File: config.mk
export PLATFORM = asap7
export DESIGN_NAME = tow_playfield
export DESIGN_NICKNAME = d
export VERILOG_FILES = /design/src/rtl/tow_playfield.sv
export SDC_FILE = /design/constraint.sdc
export NUM_CORES = 1
export LEC_CHECK = 0
export BUFFER_PORTS_ARGS = -buffer_cell BUFx2_ASAP7_75t_R
export CORE_MARGIN = 0.75
export CORE_UTILIZATION = 55
export CORNER = WC
export CTS_CLUSTER_SIZE = 28
export DETAILED_ROUTE_END_ITERATION = 8
export GPL_TIMING_DRIVEN = 0
export PLACE_DENSITY = 0.81
export SETUP_SLACK_MARGIN = 10.0
export SKIP_CTS_REPAIR_TIMING = 1
export SYNTH_ARGS = -nofsm -noshare
export SYNTH_HDL_FRONTEND = slang
export SYNTH_SLANG_ARGS = --single-unit
File: constraint.sdc
# times in ps, capacitances in fF
create_clock -name clk -period 1060 [get_ports clk]
set_clock_uncertainty 10 [all_clocks]
set_input_delay 0 -clock clk [delete_from_list [all_inputs] [get_ports clk]]
set_output_delay 0 -clock clk [all_outputs]
set_load 2 [all_outputs]
File: src/rtl/tow_playfield.sv
// tow_playfield: tug-of-war light playfield with round scoring and match end.
// Ports:
//   clk        - rising-edge clock
//   reset      - asynchronous, active-low reset
//   l_press    - one-cycle pulse for each left-player press (pulls the light left)
//   r_press    - one-cycle pulse for each right-player press (pulls the light right)
//   leds       - one-hot light position, MSB leftmost; all zero once the match is over
//   winner     - round winner: 00 none, 01 left, 10 right
//   l_score    - left round-win count
//   r_score    - right round-win count
//   match_over - high once either score has reached WIN_LIMIT
module tow_playfield #(
  parameter int unsigned N_LIGHTS    = 9,
  parameter int unsigned HOLD_CYCLES = 8,
  parameter int unsigned WIN_LIMIT   = 7
) (
  input  logic                clk,
  input  logic                reset,
  input  logic                l_press,
  input  logic                r_press,
  output logic [N_LIGHTS-1:0] leds,
  output logic [1:0]          winner,
  output logic [2:0]          l_score,
  output logic [2:0]          r_score,
  output logic                match_over
);

  localparam int unsigned POS_W = $clog2(N_LIGHTS);
  localparam int unsigned CNT_W = 8;

  localparam logic [POS_W-1:0]    POS_CENTRE  = POS_W'((N_LIGHTS - 1) / 2);
  localparam logic [POS_W-1:0]    POS_MAX     = POS_W'(N_LIGHTS - 1);
  localparam logic [CNT_W-1:0]    HOLD_LOAD   = CNT_W'(HOLD_CYCLES);
  localparam logic [2:0]          SCORE_MAX   = 3'(WIN_LIMIT);
  localparam logic [1:0]          WIN_NONE    = 2'b00;
  localparam logic [1:0]          WIN_LEFT    = 2'b01;
  localparam logic [1:0]          WIN_RIGHT   = 2'b10;
  localparam logic [N_LIGHTS-1:0] LEDS_CENTRE = N_LIGHTS'(1) << POS_CENTRE;

  typedef enum logic [1:0] {
    ST_PLAY = 2'd0,
    ST_HOLD = 2'd1,
    ST_IDLE = 2'd2
  } state_e;

  state_e                state_q, state_d;
  logic [POS_W-1:0]      pos_q, pos_d;
  logic [CNT_W-1:0]      cnt_q, cnt_d;
  logic [1:0]            winner_q, winner_d;
  logic [2:0]            l_score_q, l_score_d;
  logic [2:0]            r_score_q, r_score_d;
  logic                  match_over_q, match_over_d;
  logic [N_LIGHTS-1:0]   leds_q, leds_d;

  logic l_only, r_only;

  // Simultaneous presses cancel, so only a lone press moves the light.
  assign l_only = l_press & ~r_press;
  assign r_only = r_press & ~l_press;

  // Next-state and output logic.
  always_comb begin
    state_d      = state_q;
    pos_d        = pos_q;
    cnt_d        = cnt_q;
    winner_d     = winner_q;
    l_score_d    = l_score_q;
    r_score_d    = r_score_q;
    match_over_d = match_over_q;

    unique case (state_q)
      ST_PLAY: begin
        if (l_only) begin
          if (pos_q == POS_MAX) begin
            // Pulling past the left end wins the round; the light stays put.
            winner_d  = WIN_LEFT;
            l_score_d = (l_score_q == SCORE_MAX) ? l_score_q : l_score_q + 3'd1;
            cnt_d     = HOLD_LOAD;
            state_d   = ST_HOLD;
          end else begin
            pos_d = pos_q + POS_W'(1);
          end
        end else if (r_only) begin
          if (pos_q == '0) begin
            winner_d  = WIN_RIGHT;
            r_score_d = (r_score_q == SCORE_MAX) ? r_score_q : r_score_q + 3'd1;
            cnt_d     = HOLD_LOAD;
            state_d   = ST_HOLD;
          end else begin
            pos_d = pos_q - POS_W'(1);
          end
        end
      end

      ST_HOLD: begin
        // Counter value 1 marks the last held cycle; presses here are dropped.
        if (cnt_q <= CNT_W'(1)) begin
          cnt_d = '0;
          if ((l_score_q == SCORE_MAX) || (r_score_q == SCORE_MAX)) begin
            state_d      = ST_IDLE;
            match_over_d = 1'b1;
          end else begin
            state_d  = ST_PLAY;
            winner_d = WIN_NONE;
            pos_d    = POS_CENTRE;
          end
        end else begin
          cnt_d = cnt_q - CNT_W'(1);
        end
      end

      ST_IDLE: begin
      end

      default: begin
        state_d = ST_PLAY;
        pos_d   = POS_CENTRE;
      end
    endcase

    leds_d = (state_d == ST_IDLE) ? '0 : (N_LIGHTS'(1) << pos_d);
  end

  // State and registered outputs.
  always_ff @(posedge clk or negedge reset) begin
    if (!reset) begin
      state_q      <= ST_PLAY;
      pos_q        <= POS_CENTRE;
      cnt_q        <= '0;
      winner_q     <= WIN_NONE;
      l_score_q    <= '0;
      r_score_q    <= '0;
      match_over_q <= 1'b0;
      leds_q       <= LEDS_CENTRE;
    end else begin
      state_q      <= state_d;
      pos_q        <= pos_d;
      cnt_q        <= cnt_d;
      winner_q     <= winner_d;
      l_score_q    <= l_score_d;
      r_score_q    <= r_score_d;
      match_over_q <= match_over_d;
      leds_q       <= leds_d;
    end
  end

  assign leds       = leds_q;
  assign winner     = winner_q;
  assign l_score    = l_score_q;
  assign r_score    = r_score_q;
  assign match_over = match_over_q;

endmodule

==> metrics.log, run 1 <==
INFO  metric cellPowerDensity = 4720 nW/um2
INFO  metric area_used_by_multi_input_combinational_logic = 12.4 um2
INFO  metric ioPinCount = 22
INFO  metric cts.htree.levels = 2
INFO  metric critPathSlowestCell = DFFASRHQNx1
INFO  metric hpwlAfterDp = 320 um
INFO  metric finalInstanceArea = 32.2 um2
INFO  metric globalplace.congestion = 0.547
INFO  metric period_needed = 490 ps
INFO  metric groute.layer.m2.usage = 19.2%
INFO  metric vias = 1,877
INFO  metric final_cell_mix = BUFx2, INVx1, DFFASRHQNx1, TIEHIx1, AND2x2
INFO  metric worst_r2r_path_depth = 6
INFO  metric finalSetupViolations = 0
INFO  metric maximum_number_of_pins_on_one_net_before_global_route_repair = 33
INFO  metric final_common_cell = BUFx2
INFO  metric status = finished, final reports clean
INFO  metric clk_pin_slew = 48 ps
INFO  metric stdcell_count = 308
INFO  metric floorplan.die.width = 8.47 um
INFO  metric cell_area_after_placement = 31.0 um2
INFO  metric floorplan.core_area = 46.7 um2
INFO  metric ys_warn_count = 1
INFO  metric seqCellArea = 12.1 um2
INFO  metric post_detailed_route_count_of_antenna_violating_nets = 0
INFO  metric tightest_slew = 203 ps
INFO  metric final_layout_size_suffix_gt1_share = 35.3%
INFO  metric global_route_usage_over_all_layers = 8.49%
INFO  metric critPathCaptureType = flop
INFO  metric drtPass1Iterations = 3
INFO  metric layout.core_utilization = 69.1%
INFO  metric crit_path_frequent_cell = AND4x2
INFO  metric detailedRoute.firstIterationViolations = 59
INFO  metric fmax = 2040 MHz
INFO  metric grt_pass1_wl = 754 um
INFO  metric timing.setup.tns = 0 ps
INFO  metric cellLeakagePower = 306 nW
INFO  metric max-vdd-ir-drop = 0.00122 V
INFO  metric clock_latency_on_the_worst_skew_pair = 76 ps
INFO  metric largest_stage_delay_on_the_critical_path = 117 ps
INFO  metric detailed_route_wl = 443 um
INFO  metric m3_track_utilization_from_global_routing = 16.7%
INFO  metric synth.distinct_cells = 33
INFO  metric synth_cells = 193
INFO  metric critPathArrivalTime = 527 ps
INFO  metric synth_area_leaders = DFFASRHQNx1, AND2x2, INVx1
INFO  metric m4_usage = 2.64%
INFO  metric holdCritPathClass = input port to async pin
INFO  metric synth_top_area_share = 45.4%
INFO  metric finalCritPeriodShare = 46.2%
INFO  metric final.fill_count = 265
INFO  metric num_rows = 25
INFO  metric viasPerCell = 6.09
INFO  metric final_max_slew_viols = 0
INFO  metric fin_nets = 261
INFO  metric ys_seq_elements = 32
INFO  metric post_drt_wl_per_cell = 1.44 um
INFO  metric dp.cells = 294
INFO  metric first_global_vias = 1,726
INFO  metric cts_sinks = 32
INFO  metric antenna_cells_inserted = 0
INFO  metric worst-path-max-fanout = 9
INFO  metric chipHeight = 8.47 um
INFO  metric sequential_to_total_area_share_from_yosys_stat = 45.4%
INFO  metric tightest_hold_margin = 9.41 ps
INFO  metric area.growth.synth_to_final = 20.6%
INFO  metric clockRootBuffer = BUFx2
INFO  metric synth.largest_area_cell = DFFASRHQNx1
INFO  metric maxSlewHeadroom = 36.6%
INFO  metric maxCapViolCount = 0
INFO  metric setup_repair_after_global_routing_missed_its_margin = no
INFO  metric tritoncts_clock_tree = done
INFO  metric cts_made_buffers = 5
INFO  metric cp-start-kind = flop
INFO  metric global_route.overflow_total = 0
INFO  metric worst-setup-path-type = flop to flop
INFO  metric initial_core_util = 57.3%
INFO  metric grt_most_used_layer = M2
INFO  metric floorplan.die_area = 71.7 um2
INFO  metric cp.required = 1097 ps
INFO  metric buffer_depth_of_the_longest_clock_path = 2
INFO  metric synth.cell_area = 26.7 um2
INFO  metric synthesized_area_per_cell = 0.138 um2
INFO  metric detail_route.drc_violations = 0
INFO  metric path_cells = AND4x2 > AO211x2 > AND3x2 > OA21x2 > AND2x2 > AND4x2
INFO  metric final_hold_viol_count = 0
INFO  metric portBuffers = 20
==> synthesized netlist by cell type (all sizes together) <==
cell type,count
OA211,4
NAND2,8
AO211,1
AO31,1
OR3,3
XNOR2,2
AOI211,1
OA21,12
DFFASRHQN,32
OAI21,7
INV,33
AO32,1
OR5,1
TIEHI,1
OA31,2
AO221,1
NOR2,7
AOI21,7
OA33,1
OR4,3
OR2,4
AND3,13
AND2,17
AND4,6
BUF,8
NAND3,2
AO21,15
==> registers in the layout, indices dropped and copies added, names as in the netlist <==
signal      count
winner          2
r_score         3
cnt_q           8
state_q         2
l_score         3
leds            9
pos_q           4
match_over      1
==> worst paths after layout <==
kind	from	to	slack, ps
min reg2reg	cnt_q[7]	cnt_q[7]	73
min	reset	leds[4]	9
max reg2reg	cnt_q[4]	leds[8]	570
max	cnt_q[4]	leds[8]	570
min in group clk	r_press	pos_q[2]	10
max in group asynchronous	reset	state_q[1]	924
==> kinds of logic after synthesis <==
logic type | count (synthesis) | share of synthesized area, %
other | 1 | 0.164
buffers and inverters | 41 | 8.02
AOI/OAI and AO/OA | 53 | 22.9
DFF | 32 | 45.4
and+or+nand+nor | 64 | 22.3
xor gates and xnor gates | 2 | 1.20
==> metrics by stage <==
stage | setup WS (ps) | power (W)
floorplan | 608 | 0.000120
finish | 570 | 0.000152
detailed placement | 584 | 0.000134
global route | 567 | 0.000159
CTS | 575 | 0.000152
global placement | 587 | 0.000133
==> where the power goes <==
group	internal, W	switching [W]	total (W)
sequential	0.0000382	0.00000742	0.0000456
clock	0.00000902	0.00000931	0.0000183
combinational	0.0000431	0.0000448	0.0000882
==> worst max-delay path: cells and delay by family (launching register included) <==
family             cells  cell delay (ps)
and+or+nand+nor        4              217
DFF                    1              117
AOI/OAI and AO/OA      2              114
==> metal layers <==
layer  vias up  wire, um
M4          13        44
M3         120       214
M6           0         0
M2        1002       173
M1         740         -
M7           -         0
M5           2        10
==> area by class of cell <==
class,count,share of cell area (%)
multi-input cells,119,38.5
plain buffers,8,2.13
clock buffers,7,2.22
well taps,50,4.52
flip-flops and latches,32,37.6
repair buffers,26,5.88
tie cells,32,4.34
inverters,33,4.52
clock inverters,1,0.226
No activity file was read; power rests on OpenSTA's default activity.
==> run 2, diff against run 1 <==
clock period = 500 ps   (was 1060 ps; I/O delays follow)
==> run 2 against run 1 <==
Against the previous run:
- sequential power rose by 110%
- global-route usage unchanged
- largest power group unchanged
- design area up 0.68%
- clock power up 110%
- via count rose by 0.43%
- critical path depth is the same
- combinational power increased by 110%
- cell count increased by 0.97%
- hold slack got worse by 0.38 ps
- flip-flop and latch count unchanged
- routed wire length increased by 0.23%
- critical endpoint unchanged
- total power increased by 110%
==> metrics.log, run 2 (synthesis gave the netlist of run 1 again) <==
INFO  metric final_cell_mix = BUFx2, INVx1, DFFASRHQNx1, TIEHIx1, AND2x2
INFO  metric critPathArrivalTime = 515 ps
INFO  metric tightest_slew = 201 ps
INFO  metric r2r_end = leds[8]
INFO  metric stdcell_count = 311
INFO  metric worst-path-max-fanout = 9
INFO  metric detailed_route_wl = 444 um
INFO  metric maximum_number_of_pins_on_one_net_before_global_route_repair = 33
INFO  metric cts_made_buffers = 5
INFO  metric cell_internal_pwr = 0.000193 W
INFO  metric post_drt_wl_per_cell = 1.43 um
INFO  metric initial_core_util = 57.3%
INFO  metric critPathCaptureType = flop
INFO  metric fmax = 2100 MHz
INFO  metric timing.reg2reg.setup_slack = 23 ps
INFO  metric max_reg_flops = 9
INFO  metric viasPerCell = 6.06
INFO  metric portBuffers = 20
INFO  metric cp-start-kind = flop
INFO  metric cp.required = 537 ps
INFO  metric tritoncts_clock_tree = done
INFO  metric floorplan.die.width = 8.47 um
INFO  metric vias = 1,885
INFO  metric final_hold_viol_count = 0
INFO  metric timing.setup.tns = 0 ps
INFO  metric pwr-share-clk = 12.0%
INFO  metric period_needed = 477 ps
INFO  metric clock_latency_on_the_worst_skew_pair = 76 ps
INFO  metric num_rows = 25
INFO  metric dp.cells = 294
INFO  metric cts.htree.levels = 2
INFO  metric cts_sinks = 32
INFO  metric holdCritPathClass = input port to async pin
INFO  metric crit_start = cnt_q[6]
INFO  metric floorplan.core_area = 46.7 um2
INFO  metric place_worst_setup_slack = 24.5 ps
INFO  metric detailedRoute.firstIterationViolations = 70
INFO  metric fin_nets = 264
INFO  metric final_critical_path_setup_slack = 22.7 ps
INFO  metric maxCapViolCount = 0
INFO  metric layout.core_utilization = 69.5%
INFO  metric detail_route.drc_violations = 0
INFO  metric status = finished, final reports clean
INFO  metric finalCritPeriodShare = 95.5%
INFO  metric post_detailed_route_count_of_antenna_violating_nets = 0
INFO  metric drtPass1Iterations = 3
INFO  metric grt_pass1_wl = 754 um
INFO  metric seq_power_share = 29.7%
INFO  metric hpwlAfterDp = 320 um
INFO  metric cellPowerDensity = 9990 nW/um2
INFO  metric setup_repair_after_global_routing_missed_its_margin = no
INFO  metric cellLeakagePower = 309 nW
INFO  metric clockRootBuffer = BUFx2
INFO  metric antenna_cells_inserted = 0
INFO  metric chipHeight = 8.47 um
INFO  metric area.growth.synth_to_final = 21.4%
INFO  metric endpoint = leds[8]
INFO  metric floorplan.die_area = 71.7 um2
INFO  metric clk_pin_slew = 47 ps
INFO  metric combinationalPowerShare = 58.3%
INFO  metric maxSlewHeadroom = 37.2%
INFO  metric worst_r2r_path_depth = 6
INFO  metric max-vdd-ir-drop = 0.00257 V
INFO  metric first_global_vias = 1,726
INFO  metric final_common_cell = BUFx2
INFO  metric worst-setup-path-type = flop to flop
INFO  metric finalSetupViolations = 0
INFO  metric regToRegStartpoint = cnt_q[6]
INFO  metric switching_share = 40.4%
INFO  metric tightest_hold_margin = 9.03 ps
INFO  metric globalplace.congestion = 0.547
INFO  metric netSwitchingPower = 0.000131 W
INFO  metric final_layout_size_suffix_gt1_share = 36.0%
INFO  metric global_route.overflow_total = 0
INFO  metric global_route_usage_over_all_layers = 8.49%
INFO  metric buffer_depth_of_the_longest_clock_path = 2
INFO  metric ioPinCount = 22
INFO  metric final_max_slew_viols = 0
-- run 2: changes by cell type in the layout (fill, tap and decap cells not counted) --
cell / before / now
BUFx2: 36 / 39
-- run 2: how the worst min path moves through the flow --
stage | slack (ps) | to | depth (start not counted)
after global routing | 4 | leds[4] | 6
final | 9 | leds[4] | 6
after CTS | -53 | match_over | 1
after floorplan | -53 | leds[4] | 0
after detailed placement | 42 | pos_q[0] | 1
after global placement | 41 | pos_q[0] | 1
-- run 2: worst max-delay path, stage by stage (launching register included) --
cell and delay, ps:
DFFASRHQNx1 110, AND4x2 66, AO211x2 70, AND3x2 61, OA21x2 44, AND2x2 36, AND4x2 51
-- run 2: per-stage QoR --
step	power, W	cell area [um2]
floorplan	0.000254	28.1
global placement	0.000281	31.0
detailed placement	0.000284	31.0
CTS	0.000322	31.8
global route	0.000339	32.4
finish	0.000324	32.4
-- run 2: area by class of cell --
| type | count | area [um2] |
|---|---|---|
| Multi-Input combinational cell | 119 | 12.4 |
| Buffer | 8 | 0.685 |
| Clock inverter | 1 | 0.0729 |
| Tap cell | 50 | 1.46 |
| Fill cell | 262 | 14.2 |
| Inverter | 33 | 1.46 |
| Clock buffer | 7 | 0.714 |
| Timing Repair Buffer | 29 | 2.11 |
| Tie cell | 32 | 1.40 |
| Sequential cell | 32 | 12.1 |
-- run 2: per-layer routing --
layer,wire [um],track usage (%),up-vias
M6,0,0,0
M3,215,16.7,106
M7,0,0,-
M2,174,19.2,1018
M4,43,2.64,13
M5,10,3.03,2
M1,-,-,746
-- run 2: power groups by stage --
stage               Sequential [W]  Combinational, W  Clock [W]
CTS                      0.0000967          0.000186  0.0000395
detailed placement       0.0000983          0.000185          0
floorplan                0.0000961          0.000158          0
global placement         0.0000977          0.000183          0
finish                   0.0000962          0.000189  0.0000389
global route             0.0000978          0.000199  0.0000415
==> run 3, diff against run 2 <==
RECOVER_POWER = 100   (was unset)
==> run 3 against run 2 <==
Against the previous run:
- first-iteration DRC count fell by 5.7%
- clock power barely moved
- fmax fell by 0.18%
- critical endpoint unchanged
- largest power group unchanged
==> metrics.log, run 3 (synthesis gave the netlist of run 1 again) <==
INFO  metric cts.htree.levels = 2
INFO  metric final_common_cell = BUFx2
INFO  metric portBuffers = 20
INFO  metric num_rows = 25
INFO  metric chipHeight = 8.47 um
INFO  metric globalplace.congestion = 0.547
INFO  metric dp.cells = 294
INFO  metric grt_pass1_wl = 754 um
INFO  metric clk_pin_slew = 47 ps
INFO  metric clock_latency_on_the_worst_skew_pair = 76 ps
INFO  metric final_hold_viol_count = 0
INFO  metric first_global_vias = 1,726
INFO  metric tritoncts_clock_tree = done
INFO  metric crit_path_frequent_cell = AND4x2
INFO  metric post_drt_wl_per_cell = 1.42 um
INFO  metric path_cells = AND4x2 > AO211x2 > AND3x2 > OA21x2 > AND2x2 > AND4x2
INFO  metric holdCritPathClass = input port to flop
INFO  metric largest_stage_delay_on_the_critical_path = 110 ps
INFO  metric ioPinCount = 22
INFO  metric critPathCaptureType = flop
INFO  metric cp.required = 537 ps
INFO  metric area.growth.synth_to_final = 21.2%
INFO  metric finalCritPeriodShare = 95.6%
INFO  metric floorplan.die.width = 8.47 um
INFO  metric final_max_slew_viols = 0
INFO  metric antenna_cells_inserted = 0
INFO  metric cts_made_buffers = 5
INFO  metric vias = 1,884
INFO  metric final_critical_path_setup_slack = 21.9 ps
INFO  metric timing.setup.tns = 0 ps
INFO  metric floorplan.core_area = 46.7 um2
INFO  metric period_needed = 478 ps
INFO  metric stdcell_count = 311
INFO  metric final_layout_size_suffix_gt1_share = 35.6%
INFO  metric buffer_depth_of_the_longest_clock_path = 2
INFO  metric global_route_usage_over_all_layers = 8.49%
INFO  metric post_detailed_route_count_of_antenna_violating_nets = 0
INFO  metric status = finished, final reports clean
INFO  metric maximum_number_of_pins_on_one_net_before_global_route_repair = 33
INFO  metric floorplan.die_area = 71.7 um2
INFO  metric drtPass1Iterations = 2
INFO  metric critPathArrivalTime = 515 ps
INFO  metric worst-setup-path-type = flop to flop
INFO  metric finalSetupViolations = 0
INFO  metric detailed_route_wl = 442 um
INFO  metric final_cell_mix = BUFx2, INVx1, DFFASRHQNx1, TIEHIx1, AND2x2
INFO  metric max_reg_flops = 9
INFO  metric hpwlAfterDp = 320 um
INFO  metric detail_route.drc_violations = 0
INFO  metric viasPerCell = 6.06
INFO  metric worst-path-max-fanout = 9
INFO  metric maxSlewHeadroom = 35.7%
INFO  metric tightest_hold_margin = 8.80 ps
INFO  metric routed-wl-m4 = 46 um
INFO  metric detailedRoute.firstIterationViolations = 66
INFO  metric cellPowerDensity = 9960 nW/um2
INFO  metric fmax = 2090 MHz
INFO  metric maxCapViolCount = 0
INFO  metric clockRootBuffer = BUFx2
INFO  metric routed-wl-m3 = 210 um
INFO  metric layout.core_utilization = 69.4%
INFO  metric cellLeakagePower = 308 nW
INFO  metric max-vdd-ir-drop = 0.00255 V
INFO  metric fin_nets = 264
INFO  metric global_route.overflow_total = 0
INFO  metric place_worst_setup_slack = 24.5 ps
INFO  metric critPathSlowestCell = DFFASRHQNx1
INFO  metric tightest_slew = 206 ps
INFO  metric initial_core_util = 57.3%
INFO  metric cp-start-kind = flop
INFO  metric m2Wirelength = 174 um
INFO  metric cts_sinks = 32
INFO  metric setup_repair_after_global_routing_missed_its_margin = no
==> run 3: cell count changes in the layout (fill, tap and decap cells not counted) <==
cell,delta
BUFx2,+2
BUFx3,-2
OR3x1,+1
OR3x2,-1
==> run 3: area by class of cell <==
type                    instances  area (um2)
clock inverters                 1      0.0729
multi-input cells             119        12.4
flip-flops and latches         32        12.1
well taps                      50        1.46
inverters                      33        1.46
tie cells                      32        1.40
plain buffers                   8       0.656
fillers                       263        14.3
repair buffers                 29        2.11
clock buffers                   7       0.714
==> run 3: worst max-delay path: cells and delay by family, from the launching register on <==
kind / cells / cell delay [ps]
flip-flops: 1 / 110
AO/OA/AOI/OAI: 2 / 114
AND/OR/NAND/NOR: 4 / 213
==> run 3: final timing paths <==
| check | from | end | slack, ps | depth (start not counted) |
|---|---|---|---|---|
| worst max-delay path | cnt_q[6] | leds[8] | 22 | 6 |
| worst min-delay path | l_press | pos_q[1] | 9 | 5 |
| worst max register to register | cnt_q[6] | leds[8] | 22 | 6 |
| worst min register to register | winner[1] | winner[1] | 74 | 1 |
| max in group asynchronous | reset | state_q[1] | 362 | 6 |
| min in group asynchronous | reset | leds[4] | 9 | 6 |
==> run 3: through the flow <==
step	instance area (um2)	power, W
after CTS	31.8	0.000322
after global placement	31.0	0.000281
final	32.4	0.000323
after global routing	32.4	0.000338
after floorplan	28.1	0.000254
after detailed placement	31.0	0.000284
==> run 3: where the power goes <==
group | switching (W) | total (W) | internal (W) | leakage (nW)
combinational | 0.0000955 | 0.000188 | 0.0000921 | 227
clock | 0.0000197 | 0.0000389 | 0.0000191 | 12.4
sequential | 0.0000152 | 0.0000962 | 0.0000809 | 68.2
==> run 3: metal layers <==
layer | global-route usage (%) | vias to the layer above | share of wire [%]
M4 | 2.64 | 12 | 10
M3 | 16.7 | 108 | 48
M6 | 0 | 0 | 0
M2 | 19.2 | 1018 | 39
M5 | 3.03 | 0 | 2.3
M7 | 0 | - | 0
M1 | - | 746 | -
